[config.mk]
export PLATFORM = asap7
export DESIGN_NAME = seq_divider_flat
export DESIGN_NICKNAME = d
export VERILOG_FILES = /design/src/rtl/seq_divider_pkg.sv /design/src/rtl/seq_divider_if.sv /design/src/rtl/seq_divider_div_step.sv /design/src/rtl/seq_divider.sv /design/src/flat_wrapper.sv
export SDC_FILE = /design/constraint.sdc
export NUM_CORES = 1
export LEC_CHECK = 0
export BUFFER_PORTS_ARGS = -buffer_cell BUFx2_ASAP7_75t_R
export CORE_MARGIN = 1
export CORE_UTILIZATION = 45
export CORNER = BC
export CTS_BUF_LIST = BUFx8_ASAP7_75t_R
export DETAILED_ROUTE_END_ITERATION = 16
export HOLD_SLACK_MARGIN = 15.0
export PLACE_DENSITY = 0.77
export SYNTH_ARGS = -nofsm -noshare
export SYNTH_HDL_FRONTEND = slang
export SYNTH_SLANG_ARGS = --single-unit
[constraint.sdc]
# times in ps, capacitances in fF
create_clock -name clk -period 310 [get_ports clk]
set_input_delay 77.5 -clock clk [delete_from_list [all_inputs] [get_ports clk]]
set_output_delay 77.5 -clock clk [all_outputs]
set_load 1 [all_outputs]
[src/rtl/seq_divider_pkg.sv]
// Shared definitions for the sequential restoring divider: FSM state encoding
// and the default operand width.
package seq_divider_pkg;

  localparam int DEFAULT_WIDTH = 32;

  typedef enum logic [1:0] {
    IDLE = 2'b00,
    EXEC = 2'b01,
    DONE = 2'b10
  } state_t;

endpackage

[src/rtl/seq_divider_if.sv]
// Command/result bundle of the sequential divider; the master issues
// operations and the slave (the divider) answers with a registered result.
interface seq_divider_if
  import seq_divider_pkg::*;
#(
  parameter int WIDTH = DEFAULT_WIDTH
);

  logic               op_start;
  logic               op_clear;
  logic [WIDTH-1:0]   dividend;
  logic [WIDTH-1:0]   divisor;
  logic [2*WIDTH-1:0] result;
  logic               op_done;
  logic               div_by_zero;

  modport master (
    output op_start, op_clear, dividend, divisor,
    input  result, op_done, div_by_zero
  );

  modport slave (
    input  op_start, op_clear, dividend, divisor,
    output result, op_done, div_by_zero
  );

endinterface

[src/rtl/seq_divider_div_step.sv]
// One restoring division step: shift {rem,quo} left, then subtract the
// divisor from the remainder when it fits and record the outcome in quo's LSB.
module div_step
  import seq_divider_pkg::*;
#(
  parameter int WIDTH = DEFAULT_WIDTH
) (
  input  logic [WIDTH-1:0] rem,
  input  logic [WIDTH-1:0] quo,
  input  logic [WIDTH-1:0] divisor,
  output logic [WIDTH-1:0] next_rem,
  output logic [WIDTH-1:0] next_quo
);

  // The shifted remainder needs one extra bit, since it can reach 2*divisor-1.
  logic [WIDTH:0]   shifted;
  logic [WIDTH-1:0] trial;
  logic             fits;

  always_comb begin
    shifted  = {rem, quo[WIDTH-1]};
    fits     = (shifted >= {1'b0, divisor});
    trial    = shifted[WIDTH-1:0] - divisor;
    next_rem = fits ? trial : shifted[WIDTH-1:0];
    next_quo = {quo[WIDTH-2:0], fits};
  end

endmodule

[src/rtl/seq_divider.sv]
// Sequential unsigned divider: one restoring step per clock, WIDTH steps per
// division, with a registered {remainder, quotient} result held in DONE.
module seq_divider
  import seq_divider_pkg::*;
#(
  parameter int WIDTH = DEFAULT_WIDTH
) (
  input logic          clk,
  input logic          reset_n,
  seq_divider_if.slave bus
);

  localparam int CNT_W = $clog2(WIDTH) + 1;
  localparam logic [CNT_W-1:0] LAST_STEP = CNT_W'(WIDTH - 1);

  state_t             state;
  state_t             next_state;
  logic [CNT_W-1:0]   step_cnt;
  logic [WIDTH-1:0]   rem_q;
  logic [WIDTH-1:0]   quo_q;
  logic [WIDTH-1:0]   divisor_q;
  logic [WIDTH-1:0]   step_rem;
  logic [WIDTH-1:0]   step_quo;
  logic [2*WIDTH-1:0] result_q;
  logic               done_q;
  logic               dbz_q;
  logic               load;
  logic               zero_div;
  logic               finishing;

  div_step #(.WIDTH(WIDTH)) u_step (
    .rem      (rem_q),
    .quo      (quo_q),
    .divisor  (divisor_q),
    .next_rem (step_rem),
    .next_quo (step_quo)
  );

  always_ff @(posedge clk) begin
    if (!reset_n) state <= IDLE;
    else          state <= next_state;
  end

  // A zero divisor spends a single cycle in EXEC and then finishes without stepping.
  always_comb begin
    next_state = state;
    load       = 1'b0;
    zero_div   = (divisor_q == '0);
    case (state)
      IDLE: begin
        if (!bus.op_clear && bus.op_start) begin
          next_state = EXEC;
          load       = 1'b1;
        end
      end
      EXEC: begin
        if (bus.op_clear)                              next_state = IDLE;
        else if (zero_div || step_cnt == LAST_STEP)    next_state = DONE;
      end
      DONE: begin
        if (bus.op_clear) begin
          next_state = IDLE;
        end else if (bus.op_start) begin
          next_state = EXEC;
          load       = 1'b1;
        end
      end
      default: next_state = IDLE;
    endcase
    finishing = (state == EXEC) && (next_state == DONE);
  end

  always_ff @(posedge clk) begin
    if (!reset_n) begin
      divisor_q <= '0;
      rem_q     <= '0;
      quo_q     <= '0;
      step_cnt  <= '0;
    end else if (load) begin
      divisor_q <= bus.divisor;
      quo_q     <= bus.dividend;
      rem_q     <= '0;
      step_cnt  <= '0;
    end else if (state == EXEC && !zero_div) begin
      rem_q    <= step_rem;
      quo_q    <= step_quo;
      step_cnt <= step_cnt + CNT_W'(1);
    end
  end

  // Outputs are loaded only on entry to DONE and held there; anywhere else they read zero.
  always_ff @(posedge clk) begin
    if (!reset_n) begin
      result_q <= '0;
      done_q   <= 1'b0;
      dbz_q    <= 1'b0;
    end else if (finishing) begin
      result_q <= zero_div ? {quo_q, {WIDTH{1'b1}}} : {step_rem, step_quo};
      done_q   <= 1'b1;
      dbz_q    <= zero_div;
    end else if (next_state != DONE) begin
      result_q <= '0;
      done_q   <= 1'b0;
      dbz_q    <= 1'b0;
    end
  end

  assign bus.result      = result_q;
  assign bus.op_done     = done_q;
  assign bus.div_by_zero = dbz_q;

endmodule

[src/flat_wrapper.sv]
// flat-port wrapper written by rule: the top's interface ports become plain ports
module seq_divider_flat import seq_divider_pkg::*;
#(
  parameter int WIDTH = DEFAULT_WIDTH
)
  (clk, reset_n, bus_op_start, bus_op_clear, bus_dividend, bus_divisor, bus_result, bus_op_done, bus_div_by_zero);
  seq_divider_if #(.WIDTH(WIDTH)) bus_i ();
  input logic clk;
  input logic reset_n;
  input wire logic [$bits(bus_i.op_start)-1:0] bus_op_start;
  input wire logic [$bits(bus_i.op_clear)-1:0] bus_op_clear;
  input wire logic [$bits(bus_i.dividend)-1:0] bus_dividend;
  input wire logic [$bits(bus_i.divisor)-1:0] bus_divisor;
  output wire logic [$bits(bus_i.result)-1:0] bus_result;
  output wire logic [$bits(bus_i.op_done)-1:0] bus_op_done;
  output wire logic [$bits(bus_i.div_by_zero)-1:0] bus_div_by_zero;
  assign bus_i.op_start = bus_op_start;
  assign bus_i.op_clear = bus_op_clear;
  assign bus_i.dividend = bus_dividend;
  assign bus_i.divisor = bus_divisor;
  assign bus_result = bus_i.result;
  assign bus_op_done = bus_i.op_done;
  assign bus_div_by_zero = bus_i.div_by_zero;
  seq_divider #(.WIDTH(WIDTH)) u_core (.clk(clk), .reset_n(reset_n), .bus(bus_i));
endmodule
==> results of run 1 <==
-- power by group --
group | switching, mW | internal, mW
clock network | 0.340 | 0.289
registers | 0.0197 | 0.859
logic | 0.270 | 0.305
total | 0.630 | 1.45
-- synth_stat cells (9+ instances only) --
| master | count |
|---|---|
| INVx1 | 158 |
| AND4x1 | 18 |
| OR2x2 | 34 |
| OAI21x1 | 25 |
| OA21x2 | 83 |
| BUFx3 | 9 |
| NAND2x1 | 49 |
| XOR2x2 | 13 |
| DFFHQNx1 | 170 |
| MAJx2 | 19 |
| BUFx2 | 78 |
| OA211x2 | 66 |
| XNOR2x2 | 55 |
| NOR2x1 | 41 |
| AO22x1 | 29 |
| BUFx6f | 9 |
| AO21x1 | 103 |
| AND3x1 | 84 |
| AO32x1 | 47 |
| OR3x1 | 35 |
| AND2x2 | 77 |
-- timing repair --
item / 4_1_cts / 5_1_grt
setup buffers: 6 / 4
pin swaps: 15 / 21
hold endpoints to repair: 0 / 0
endpoints found under the setup margin: 27 / 66
gates resized for setup: 7 / 9
gates cloned: 2 / 1
-- metrics by stage --
stage / utilization, % / worst slack (ps) / power (mW) / instance area, um^2 / setup TNS (ps)
2_1_floorplan: - / -12.0 / 1.35 / 155 / -170
3_5_place_dp: 50.7 / -12.3 / 1.46 / 172 / -200
4_1_cts: 52.3 / -3.30 / 2.07 / 177 / -31.0
6_report: 52.5 / -7.00 / 2.08 / 178 / -97.4
5_1_grt: 52.5 / -11.8 / 2.13 / 178 / -247
3_3_place_gp: 50.7 / -7.62 / 1.45 / 172 / -96.1
-- metal layers --
layer | routed length (um) | part of all wire, % | global-route usage [%]
M3 | 1800 | 47 | 21.4
M5 | 80 | 2.1 | 1.99
M2 | 1470 | 38 | 26.7
M7 | 0 | 0 | 0
M6 | 4 | 0.10 | 0
M4 | 493 | 13 | 3.38
-- worst max path at each step --
stage,start,end,slack (ps),depth (start not counted)
after floorplan,u_core.divisor_q[12],u_core.bus.result[57],-12,12
after global placement,u_core.rem_q[26],u_core.rem_q[1],-8,12
after detailed placement,u_core.rem_q[26],u_core.rem_q[1],-12,12
after CTS,u_core.rem_q[26],u_core.bus.result[60],-3,12
after global routing,u_core.divisor_q[0],u_core.bus.result[62],-12,13
final,u_core.rem_q[26],u_core.rem_q[14],-7,12
-- flip-flops by register name, summed over array words and instances, names as in the netlist --
signal / cells
u_core.bus.op_done: 1
u_core.step_cnt: 6
u_core.state: 2
u_core.bus.div_by_zero: 1
u_core.quo_q: 32
u_core.divisor_q: 32
u_core.rem_q: 32
u_core.bus.result: 64
-- placed cells by master, fill, tap and decap left out, types with 49 or more instances in the layout --
cell type	synthesis	layout
AND2x2	77	77
AND3x1	84	83
AO21x1	103	102
BUFx2	78	133
BUFx3	9	120
DFFHQNx1	170	167
INVx1	158	158
NAND2x1	49	49
OA211x2	66	66
OA21x2	83	83
XNOR2x2	55	55
-- final cells by class --
class,instances,share of cell area (%)
clock buffers,18,1.77
flip-flops and latches,170,27.9
well taps,136,2.23
inverters,158,3.88
clock inverters,12,0.762
repair buffers,271,12.8
multi-input cells,836,50.6
-- worst register-to-register path, stage delays in order (launching register included) --
cell and delay [ps]:
DFFHQNx1 48, XNOR2x2 27, AND4x1 24, AND3x1 24, AND4x1 25, AO211x2 21
AO221x1 16, OA31x2 31, NAND2x2 13, BUFx3 22, NOR2x1 14, XNOR2x2 27
OAI21x1 11
-- cell families after synthesis --
kind of cell,Yosys count,share of synthesized area [%]
compound gates,382,27.4
simple gates,358,21.1
buf+inv,256,9.69
flops,170,32.2
xor+xnor,75,7.87
fa+ha+maj,20,1.75
==> impl_metrics.env, run 1 <==
export IMPL_ys_types=43
export IMPL_grt_pass1_vias=11000
export IMPL_p_leak_nw=134
export IMPL_grt_pass1_wl_um=5840
export IMPL_ys_seq_area_share_pct=32.2
export IMPL_crit_fanout=5
export IMPL_r2r_start="u_core.rem_q[26]"
export IMPL_start_kind="flop"
export IMPL_placed_cells=1558
export IMPL_fin_crit_sh_pct=102
export IMPL_io_pins=134
export IMPL_regArea_um2=49.6
export IMPL_yosysWarnings=1
export IMPL_viasPerCell=7.74
export IMPL_dr_first_iter_drc_count=321
export IMPL_synth_top_area_cell="DFFHQNx1"
export IMPL_numCtsBuffers=17
export IMPL_synth_top_area_share_pct=32.2
export IMPL_syn_nets=1330
export IMPL_slew_headroom_pct=68.8
export IMPL_numClockSinks=170
export IMPL_power_density_nw_per_um2=11700
export IMPL_synthArstFlopShare_pct=0
export IMPL_critical_path_required_ps=347
export IMPL_vdd_ir_drop_max_mv=4.60
export IMPL_grt_max_degree=71
export IMPL_wire_per_inst_um=2.40
export IMPL_synth_seq_cells=170
export IMPL_cpPeakStageDelay_ps=48
export IMPL_n_fill_cell=1704
export IMPL_syn_area_um2=154
export IMPL_io_buffers=133
export IMPL_ant_nets=0
export IMPL_hold_viol=0
export IMPL_crit_type="reg2reg"
export IMPL_multi_input_area_um2=90.2
export IMPL_gp_congestion=0.608
export IMPL_fmaxAchievable_ghz=3.15
export IMPL_cpMaxStageDelayCell="DFFHQNx1"
export IMPL_rsz0062_at_grt="yes"
export IMPL_maxCapViolCount=0
export IMPL_outcome="finished with violations"
export IMPL_hold_path_endpoint="u_core.divisor_q[15]"
export IMPL_clockBufferDepth=2
export IMPL_cp_cell_sequence="XNOR2x2 > AND4x1 > AND3x1 > AND4x1 > AO211x2 > AO221x1 > OA31x2 > NAND2x2 > BUFx3 > NOR2x1 > XNOR2x2 > OAI21x1"
export IMPL_die_h_um=20.5
export IMPL_die_width_um=20.5
export IMPL_syn_avg_cell_area_um2=0.122
export IMPL_die_area_um2=421
export IMPL_postRouteWirelength_um=3850
export IMPL_htree_levels=4
export IMPL_worstMarginPinSlew_ps=99.7
export IMPL_rows=68
export IMPL_hold_path_startpoint="bus_divisor[15]"
export IMPL_instances_no_fill=1601
export IMPL_insertion_delay_ps=51
export IMPL_critical_path_buf_inv_count=1
export IMPL_worstHoldPathCells=2
export IMPL_setup_slack_ps=-7.00
export IMPL_root_buffer="BUFx8"
export IMPL_track_usage_pct=11.0
export IMPL_grt_overflow_total=0
export IMPL_worst_path_dominant_cell_family="simple AND/OR/NAND/NOR gates"
export IMPL_reg2reg_depth=12
export IMPL_drt_first_pass_iters=4
export IMPL_path_clk_slew_ps=16
export IMPL_drive_above_1_share_pct=45.9
export IMPL_worstReg2RegEnd="u_core.rem_q[14]"
export IMPL_synth_area_leaders="DFFHQNx1 (32%), AO21x1 (5.8%), XNOR2x2 (5.7%)"
export IMPL_remaining_drc_errors=0
export IMPL_endpoint_kind="flop"
export IMPL_coreArea_um2=339
export IMPL_hp_class="in2reg"
export IMPL_fin_nets=1523
export IMPL_min_period_ps=317
export IMPL_setup_violations=28
export IMPL_arrival_ps=354
export IMPL_syn_to_final_growth_pct=15.5
export IMPL_synth_cells=1261
export IMPL_violations="setup timing"
export IMPL_cts_tree="done"
export IMPL_vias=12400
export IMPL_slew_violations=0
export IMPL_synth_ff_type="DFFHQNx1"
export IMPL_diodes=0
export IMPL_hpwl_um=2970
export IMPL_fin_skew_ps=4.32
export IMPL_start_util_pct=45.5
export IMPL_hold_buffers=0
export IMPL_hold_slack_ps=45.5
export IMPL_r2r_setup_slack_ps=-7
Note: power is estimated with default switching activity, not from simulation.
==> inputs of run 2 (changes only) <==
Settings changed: SKIP_LAST_GASP from default to 1.
==> run 2 against run 1 <==
Against the previous run:
- the run still ends with setup timing unresolved
- sequential power is essentially flat
- first-iteration DRC count grew 3.7%
- total power shrank 0.15%
- combinational power is essentially flat
- critical endpoint is now u_core.bus.result[39]
==> impl_metrics.env, run 2 (synthesis results as in run 1) <==
export IMPL_clockBufferDepth=2
export IMPL_slew_violations=0
export IMPL_grt_pass1_vias=11000
export IMPL_cpPeakStageDelay_ps=48
export IMPL_fmaxAchievable_ghz=3.15
export IMPL_cpMostUsedCell="AND4x1"
export IMPL_final_util_pct=52.5
export IMPL_dr_first_iter_drc_count=333
export IMPL_io_buffers=133
export IMPL_root_buffer="BUFx8"
export IMPL_path_clk_slew_ps=17
export IMPL_dr_wl_m3_um=1800
export IMPL_die_h_um=20.5
export IMPL_worst_path_dominant_cell_family="simple AND/OR/NAND/NOR gates"
export IMPL_setup_slack_ps=-7.82
export IMPL_maxCapViolCount=0
export IMPL_hpwl_um=2970
export IMPL_numCtsBuffers=17
export IMPL_violations="setup timing"
export IMPL_grt_max_degree=71
export IMPL_power_density_nw_per_um2=11700
export IMPL_rsz0062_at_grt="yes"
export IMPL_fin_crit_sh_pct=103
export IMPL_pre_cts_ws_ps=-12.3
export IMPL_start_util_pct=45.5
export IMPL_slew_headroom_pct=68.8
export IMPL_final_cell_area_um2=178
export IMPL_cts_tree="done"
export IMPL_die_width_um=20.5
export IMPL_htree_levels=4
export IMPL_largest_reg_flops=64
export IMPL_io_pins=134
export IMPL_arrival_ps=359
export IMPL_hold_slack_ps=45.1
export IMPL_fin_skew_ps=4.40
export IMPL_gp_congestion=0.608
export IMPL_track_usage_pct=11.0
export IMPL_setup_violations=29
export IMPL_viasPerCell=7.77
export IMPL_worstMarginPinSlew_ps=99.9
export IMPL_grt_pass1_wl_um=5840
export IMPL_fin_nets=1522
export IMPL_final_cell_mix="DFFHQNx1 (167), INVx1 (158), BUFx2 (133), BUFx3 (118), AO21x1 (103)"
export IMPL_remaining_drc_errors=0
export IMPL_route_m4_wl_um=505
export IMPL_insertion_delay_ps=51
export IMPL_rows=68
export IMPL_die_area_um2=421
export IMPL_ant_nets=0
export IMPL_dpl_instance_area_um2=172
export IMPL_numClockSinks=170
export IMPL_crit_type="reg2reg"
export IMPL_vdd_ir_drop_max_mv=4.62
export IMPL_start_kind="flop"
export IMPL_drive_above_1_share_pct=45.8
export IMPL_wl_m2_um=1470
export IMPL_cp_cell_sequence="XNOR2x2 > AND4x1 > AND3x1 > AND4x1 > AO211x2 > AO221x1 > OA31x2 > BUFx6f > AND4x1 > XNOR2x2 > AO21x1 > AND2x2"
export IMPL_p_leak_nw=134
export IMPL_wire_per_inst_um=2.41
export IMPL_final_common_cell="DFFHQNx1"
export IMPL_tns_ps=-138
export IMPL_diodes=0
export IMPL_min_period_ps=318
export IMPL_cpMaxStageDelayCell="DFFHQNx1"
export IMPL_grt_overflow_total=0
export IMPL_endpoint_kind="flop"
export IMPL_hp_class="in2reg"
export IMPL_critical_path_buf_inv_count=1
export IMPL_vias=12400
export IMPL_coreArea_um2=339
export IMPL_hold_buffers=0
export IMPL_crit_fanout=8
export IMPL_syn_to_final_growth_pct=15.4
export IMPL_outcome="finished with violations"
export IMPL_drt_first_pass_iters=4
export IMPL_critical_path_required_ps=352
export IMPL_postRouteWirelength_um=3850
export IMPL_n_fill_cell=1709
export IMPL_hold_viol=0
-- run 2: cell count changes in the layout (fill, tap and decap cells not counted), sizes merged --
cell,delta
BUF,-1
-- run 2: repair_timing --
item,in CTS,in global routing
setup buffers,6,3
gates cloned,2,1
pin swaps,12,19
setup endpoints to repair,27,65
gates resized for setup,6,9
-- run 2: path summary, 6_finish.rpt --
path	from	end	slack (ps)	cells past startpoint
worst max-delay path	u_core.rem_q[26]	u_core.bus.result[39]	-8	12
worst min-delay path	bus_divisor[17]	u_core.divisor_q[17]	45	2
worst max register to register	u_core.rem_q[26]	u_core.bus.result[39]	-8	12
worst min register to register	u_core.step_cnt[4]	u_core.step_cnt[4]	45	2
-- run 2: power breakdown --
part	internal, mW	switching [mW]
logic	0.303	0.269
registers	0.859	0.0198
clock network	0.289	0.339
total	1.45	0.628
-- run 2: worst register-to-register path: stages (launching register included) --
cell      delay [ps]
DFFHQNx1          48
XNOR2x2           28
AND4x1            24
AND3x1            24
AND4x1            26
AO211x2           21
AO221x1           16
OA31x2            31
BUFx6f            18
AND4x1            24
XNOR2x2           23
AO21x1            13
AND2x2            14
-- run 2: metal layers --
metal / vias to the layer above / share of wire [%] / GRT usage [%]
M7: - / 0 / 0
M6: 0 / 0 / 0
M5: 0 / 2.2 / 1.99
M4: 88 / 13 / 3.38
M3: 943 / 47 / 21.4
M2: 6676 / 38 / 26.7
M1: 4728 / - / -
-- run 2: metrics by stage --
stage                     total power [mW]  instances
final                                 2.08       1600
after global routing                  2.12       1600
after CTS                             2.07       1596
after detailed placement              1.46       1558
after global placement                1.45       1558
after floorplan                       1.35       1261
-- run 2: final cells by class --
class,instances,area (um^2),share of cell area (%)
clock buffers,18,3.15,1.77
clock inverters,12,1.36,0.762
inverters,158,6.91,3.88
multi-input cells,836,90.1,50.6
flip-flops and latches,170,49.6,27.9
well taps,136,3.97,2.23
repair buffers,270,22.8,12.8
==> inputs of run 3 (changes only) <==
Settings changed: BUFFER_PORTS_ARGS -buffer_cell BUFx2_ASAP7_75t_R to default, DONT_BUFFER_PORTS from default to 1, PLACE_DENSITY 0.77 to 0.73.
==> run 3 against run 2 <==
Against the previous run:
- first-iteration DRC count rose by 8.1%
- via count fell by 5.2%
- sequential power barely moved
- cell area fell by 4.9%
- setup slack got worse by 7.4 ps
- flip-flop and latch count did not move
- utilization fell by 2.6 points
- combinational power fell by 3.8%
- highest routed layer unchanged
- the flow still finishes with violations (setup timing)
==> impl_metrics.env, run 3 (synthesis results as in run 1) <==
export IMPL_vdd_ir_drop_max_mv=3.77
export IMPL_min_period_ps=325
export IMPL_largest_reg_flops=64
export IMPL_final_cell_mix="DFFHQNx1 (167), INVx1 (159), BUFx3 (131), AO21x1 (103), OA21x2 (83)"
export IMPL_die_width_um=20.5
export IMPL_hold_buffers=0
export IMPL_worstHoldPathCells=1
export IMPL_slew_headroom_pct=10.5
export IMPL_die_h_um=20.5
export IMPL_path_clk_slew_ps=16
export IMPL_fin_crit_sh_pct=105
export IMPL_pre_cts_ws_ps=-15.3
export IMPL_insertion_delay_ps=57
export IMPL_p_leak_nw=127
export IMPL_slew_violations=0
export IMPL_hold_viol=0
export IMPL_final_common_cell="DFFHQNx1"
export IMPL_fin_nets=1398
export IMPL_dr_first_iter_drc_count=360
export IMPL_r2r_start="u_core.divisor_q[12]"
export IMPL_dr_wl_m3_um=1690
export IMPL_die_area_um2=421
export IMPL_reg2reg_depth=12
export IMPL_crit_fanout=8
export IMPL_wl_m2_um=1410
export IMPL_multi_input_area_um2=90.5
export IMPL_hp_class="in2reg"
export IMPL_r2r_setup_slack_ps=-15
export IMPL_placed_cells=1429
export IMPL_cpMostUsedCell="AND4x1"
export IMPL_violations="setup timing"
export IMPL_io_buffers=0
export IMPL_htree_levels=4
export IMPL_regArea_um2=49.6
export IMPL_clockBufferDepth=2
export IMPL_track_usage_pct=10.7
export IMPL_worstMarginPinSlew_ps=286
export IMPL_io_pins=134
export IMPL_hold_path_startpoint="bus_divisor[15]"
export IMPL_start_util_pct=45.5
export IMPL_cp_cell_sequence="XNOR2x2 > AND4x1 > AND4x1 > AND4x1 > AO211x2 > AO221x1 > OA31x2 > BUFx6f > AND4x1 > XNOR2x2 > AO21x1 > AND2x2"
export IMPL_fin_skew_ps=11.1
export IMPL_maxCapViolCount=0
export IMPL_numClockSinks=170
export IMPL_coreArea_um2=339
export IMPL_numCtsBuffers=17
export IMPL_wire_per_inst_um=2.55
export IMPL_power_density_nw_per_um2=12200
export IMPL_grt_overflow_total=0
export IMPL_vias=11800
export IMPL_n_fill_cell=1685
export IMPL_crit_type="reg2reg"
export IMPL_rows=68
export IMPL_drt_first_pass_iters=4
export IMPL_endpoint_kind="flop"
export IMPL_grt_max_degree=122
export IMPL_viasPerCell=7.98
export IMPL_setup_slack_ps=-15.3
export IMPL_arrival_ps=367
export IMPL_hold_path_endpoint="u_core.divisor_q[15]"
export IMPL_fmaxAchievable_ghz=3.07
export IMPL_grt_pass1_vias=10200
export IMPL_gp_congestion=0.599
export IMPL_route_m4_wl_um=566
export IMPL_setup_violations=48
export IMPL_hpwl_um=2890
export IMPL_drive_above_1_share_pct=41.1
export IMPL_rsz0062_at_grt="yes"
export IMPL_cpMaxStageDelayCell="DFFHQNx2"
export IMPL_remaining_drc_errors=0
export IMPL_worstReg2RegEnd="u_core.bus.result[50]"
export IMPL_start_kind="flop"
export IMPL_instances_no_fill=1477
export IMPL_syn_to_final_growth_pct=9.77
export IMPL_diodes=0
export IMPL_postRouteWirelength_um=3770
export IMPL_ant_nets=0
export IMPL_maxUsedRoutingLayer="M5"
export IMPL_critical_path_required_ps=352
export IMPL_grt_pass1_wl_um=5560
export IMPL_outcome="finished with violations"
export IMPL_root_buffer="BUFx8"
export IMPL_cpPeakStageDelay_ps=44
export IMPL_cts_tree="done"
## run 3: critical path, delay by kind of cell (launching register included)
kind,cells,cell delay [ps]
buf+inv,1,19
simple gates,5,112
xor+xnor,2,48
compound gates,4,83
flops,1,44
## run 3: how the worst max path moves through the flow
| stage | start | to | depth (start not counted) |
|---|---|---|---|
| after floorplan | u_core.divisor_q[12] | u_core.bus.result[57] | 12 |
| after global placement | u_core.divisor_q[12] | u_core.bus.result[39] | 12 |
| after detailed placement | u_core.divisor_q[12] | u_core.bus.result[39] | 12 |
| after CTS | u_core.divisor_q[1] | u_core.bus.result[59] | 12 |
| after global routing | u_core.divisor_q[12] | u_core.rem_q[27] | 13 |
| final | u_core.divisor_q[12] | u_core.bus.result[50] | 12 |
## run 3: per-stage QoR
stage               utilization (%)  hold slack (ps)  setup TNS (ps)  power, mW  cell area (um^2)
finish                         49.9             27.9            -397       2.06               169
global route                   49.9             26.8            -627       2.10               169
CTS                            49.5             32.2           -63.7       2.04               168
detailed placement             47.8             45.4            -235       1.43               162
global placement               47.8             45.5            -123       1.42               162
floorplan                         -             43.9            -170       1.35               155
## run 3: per-layer routing
| layer | vias up | global-route usage, % |
|---|---|---|
| M5 | 0 | 2.46 |
| M7 | - | 0 |
| M3 | 859 | 20.0 |
| M4 | 78 | 4.62 |
| M2 | 6364 | 25.2 |
| M6 | 0 | 0 |
| M1 | 4485 | - |
## run 3: report_power, final
part           internal [mW]  switching (mW)  leakage (nW)
Clock                  0.289           0.339          3.61
Sequential             0.859          0.0196          28.0
Combinational          0.295           0.256          95.6
## run 3: timing repair
item | CTS | global route
resized for setup | 8 | 17
setup endpoints to repair | 38 | 86
setup buffers | 8 | 6
cloned | 2 | 1
pin swaps | 12 | 21
## run 3: area by class of cell
class	count	area share, %
multi-input combinational	837	53.5
sequential	170	29.3
timing repair buffer	145	7.98
inverter	158	4.08
tap	136	2.34
clock buffer	18	1.86
clock inverter	13	0.931
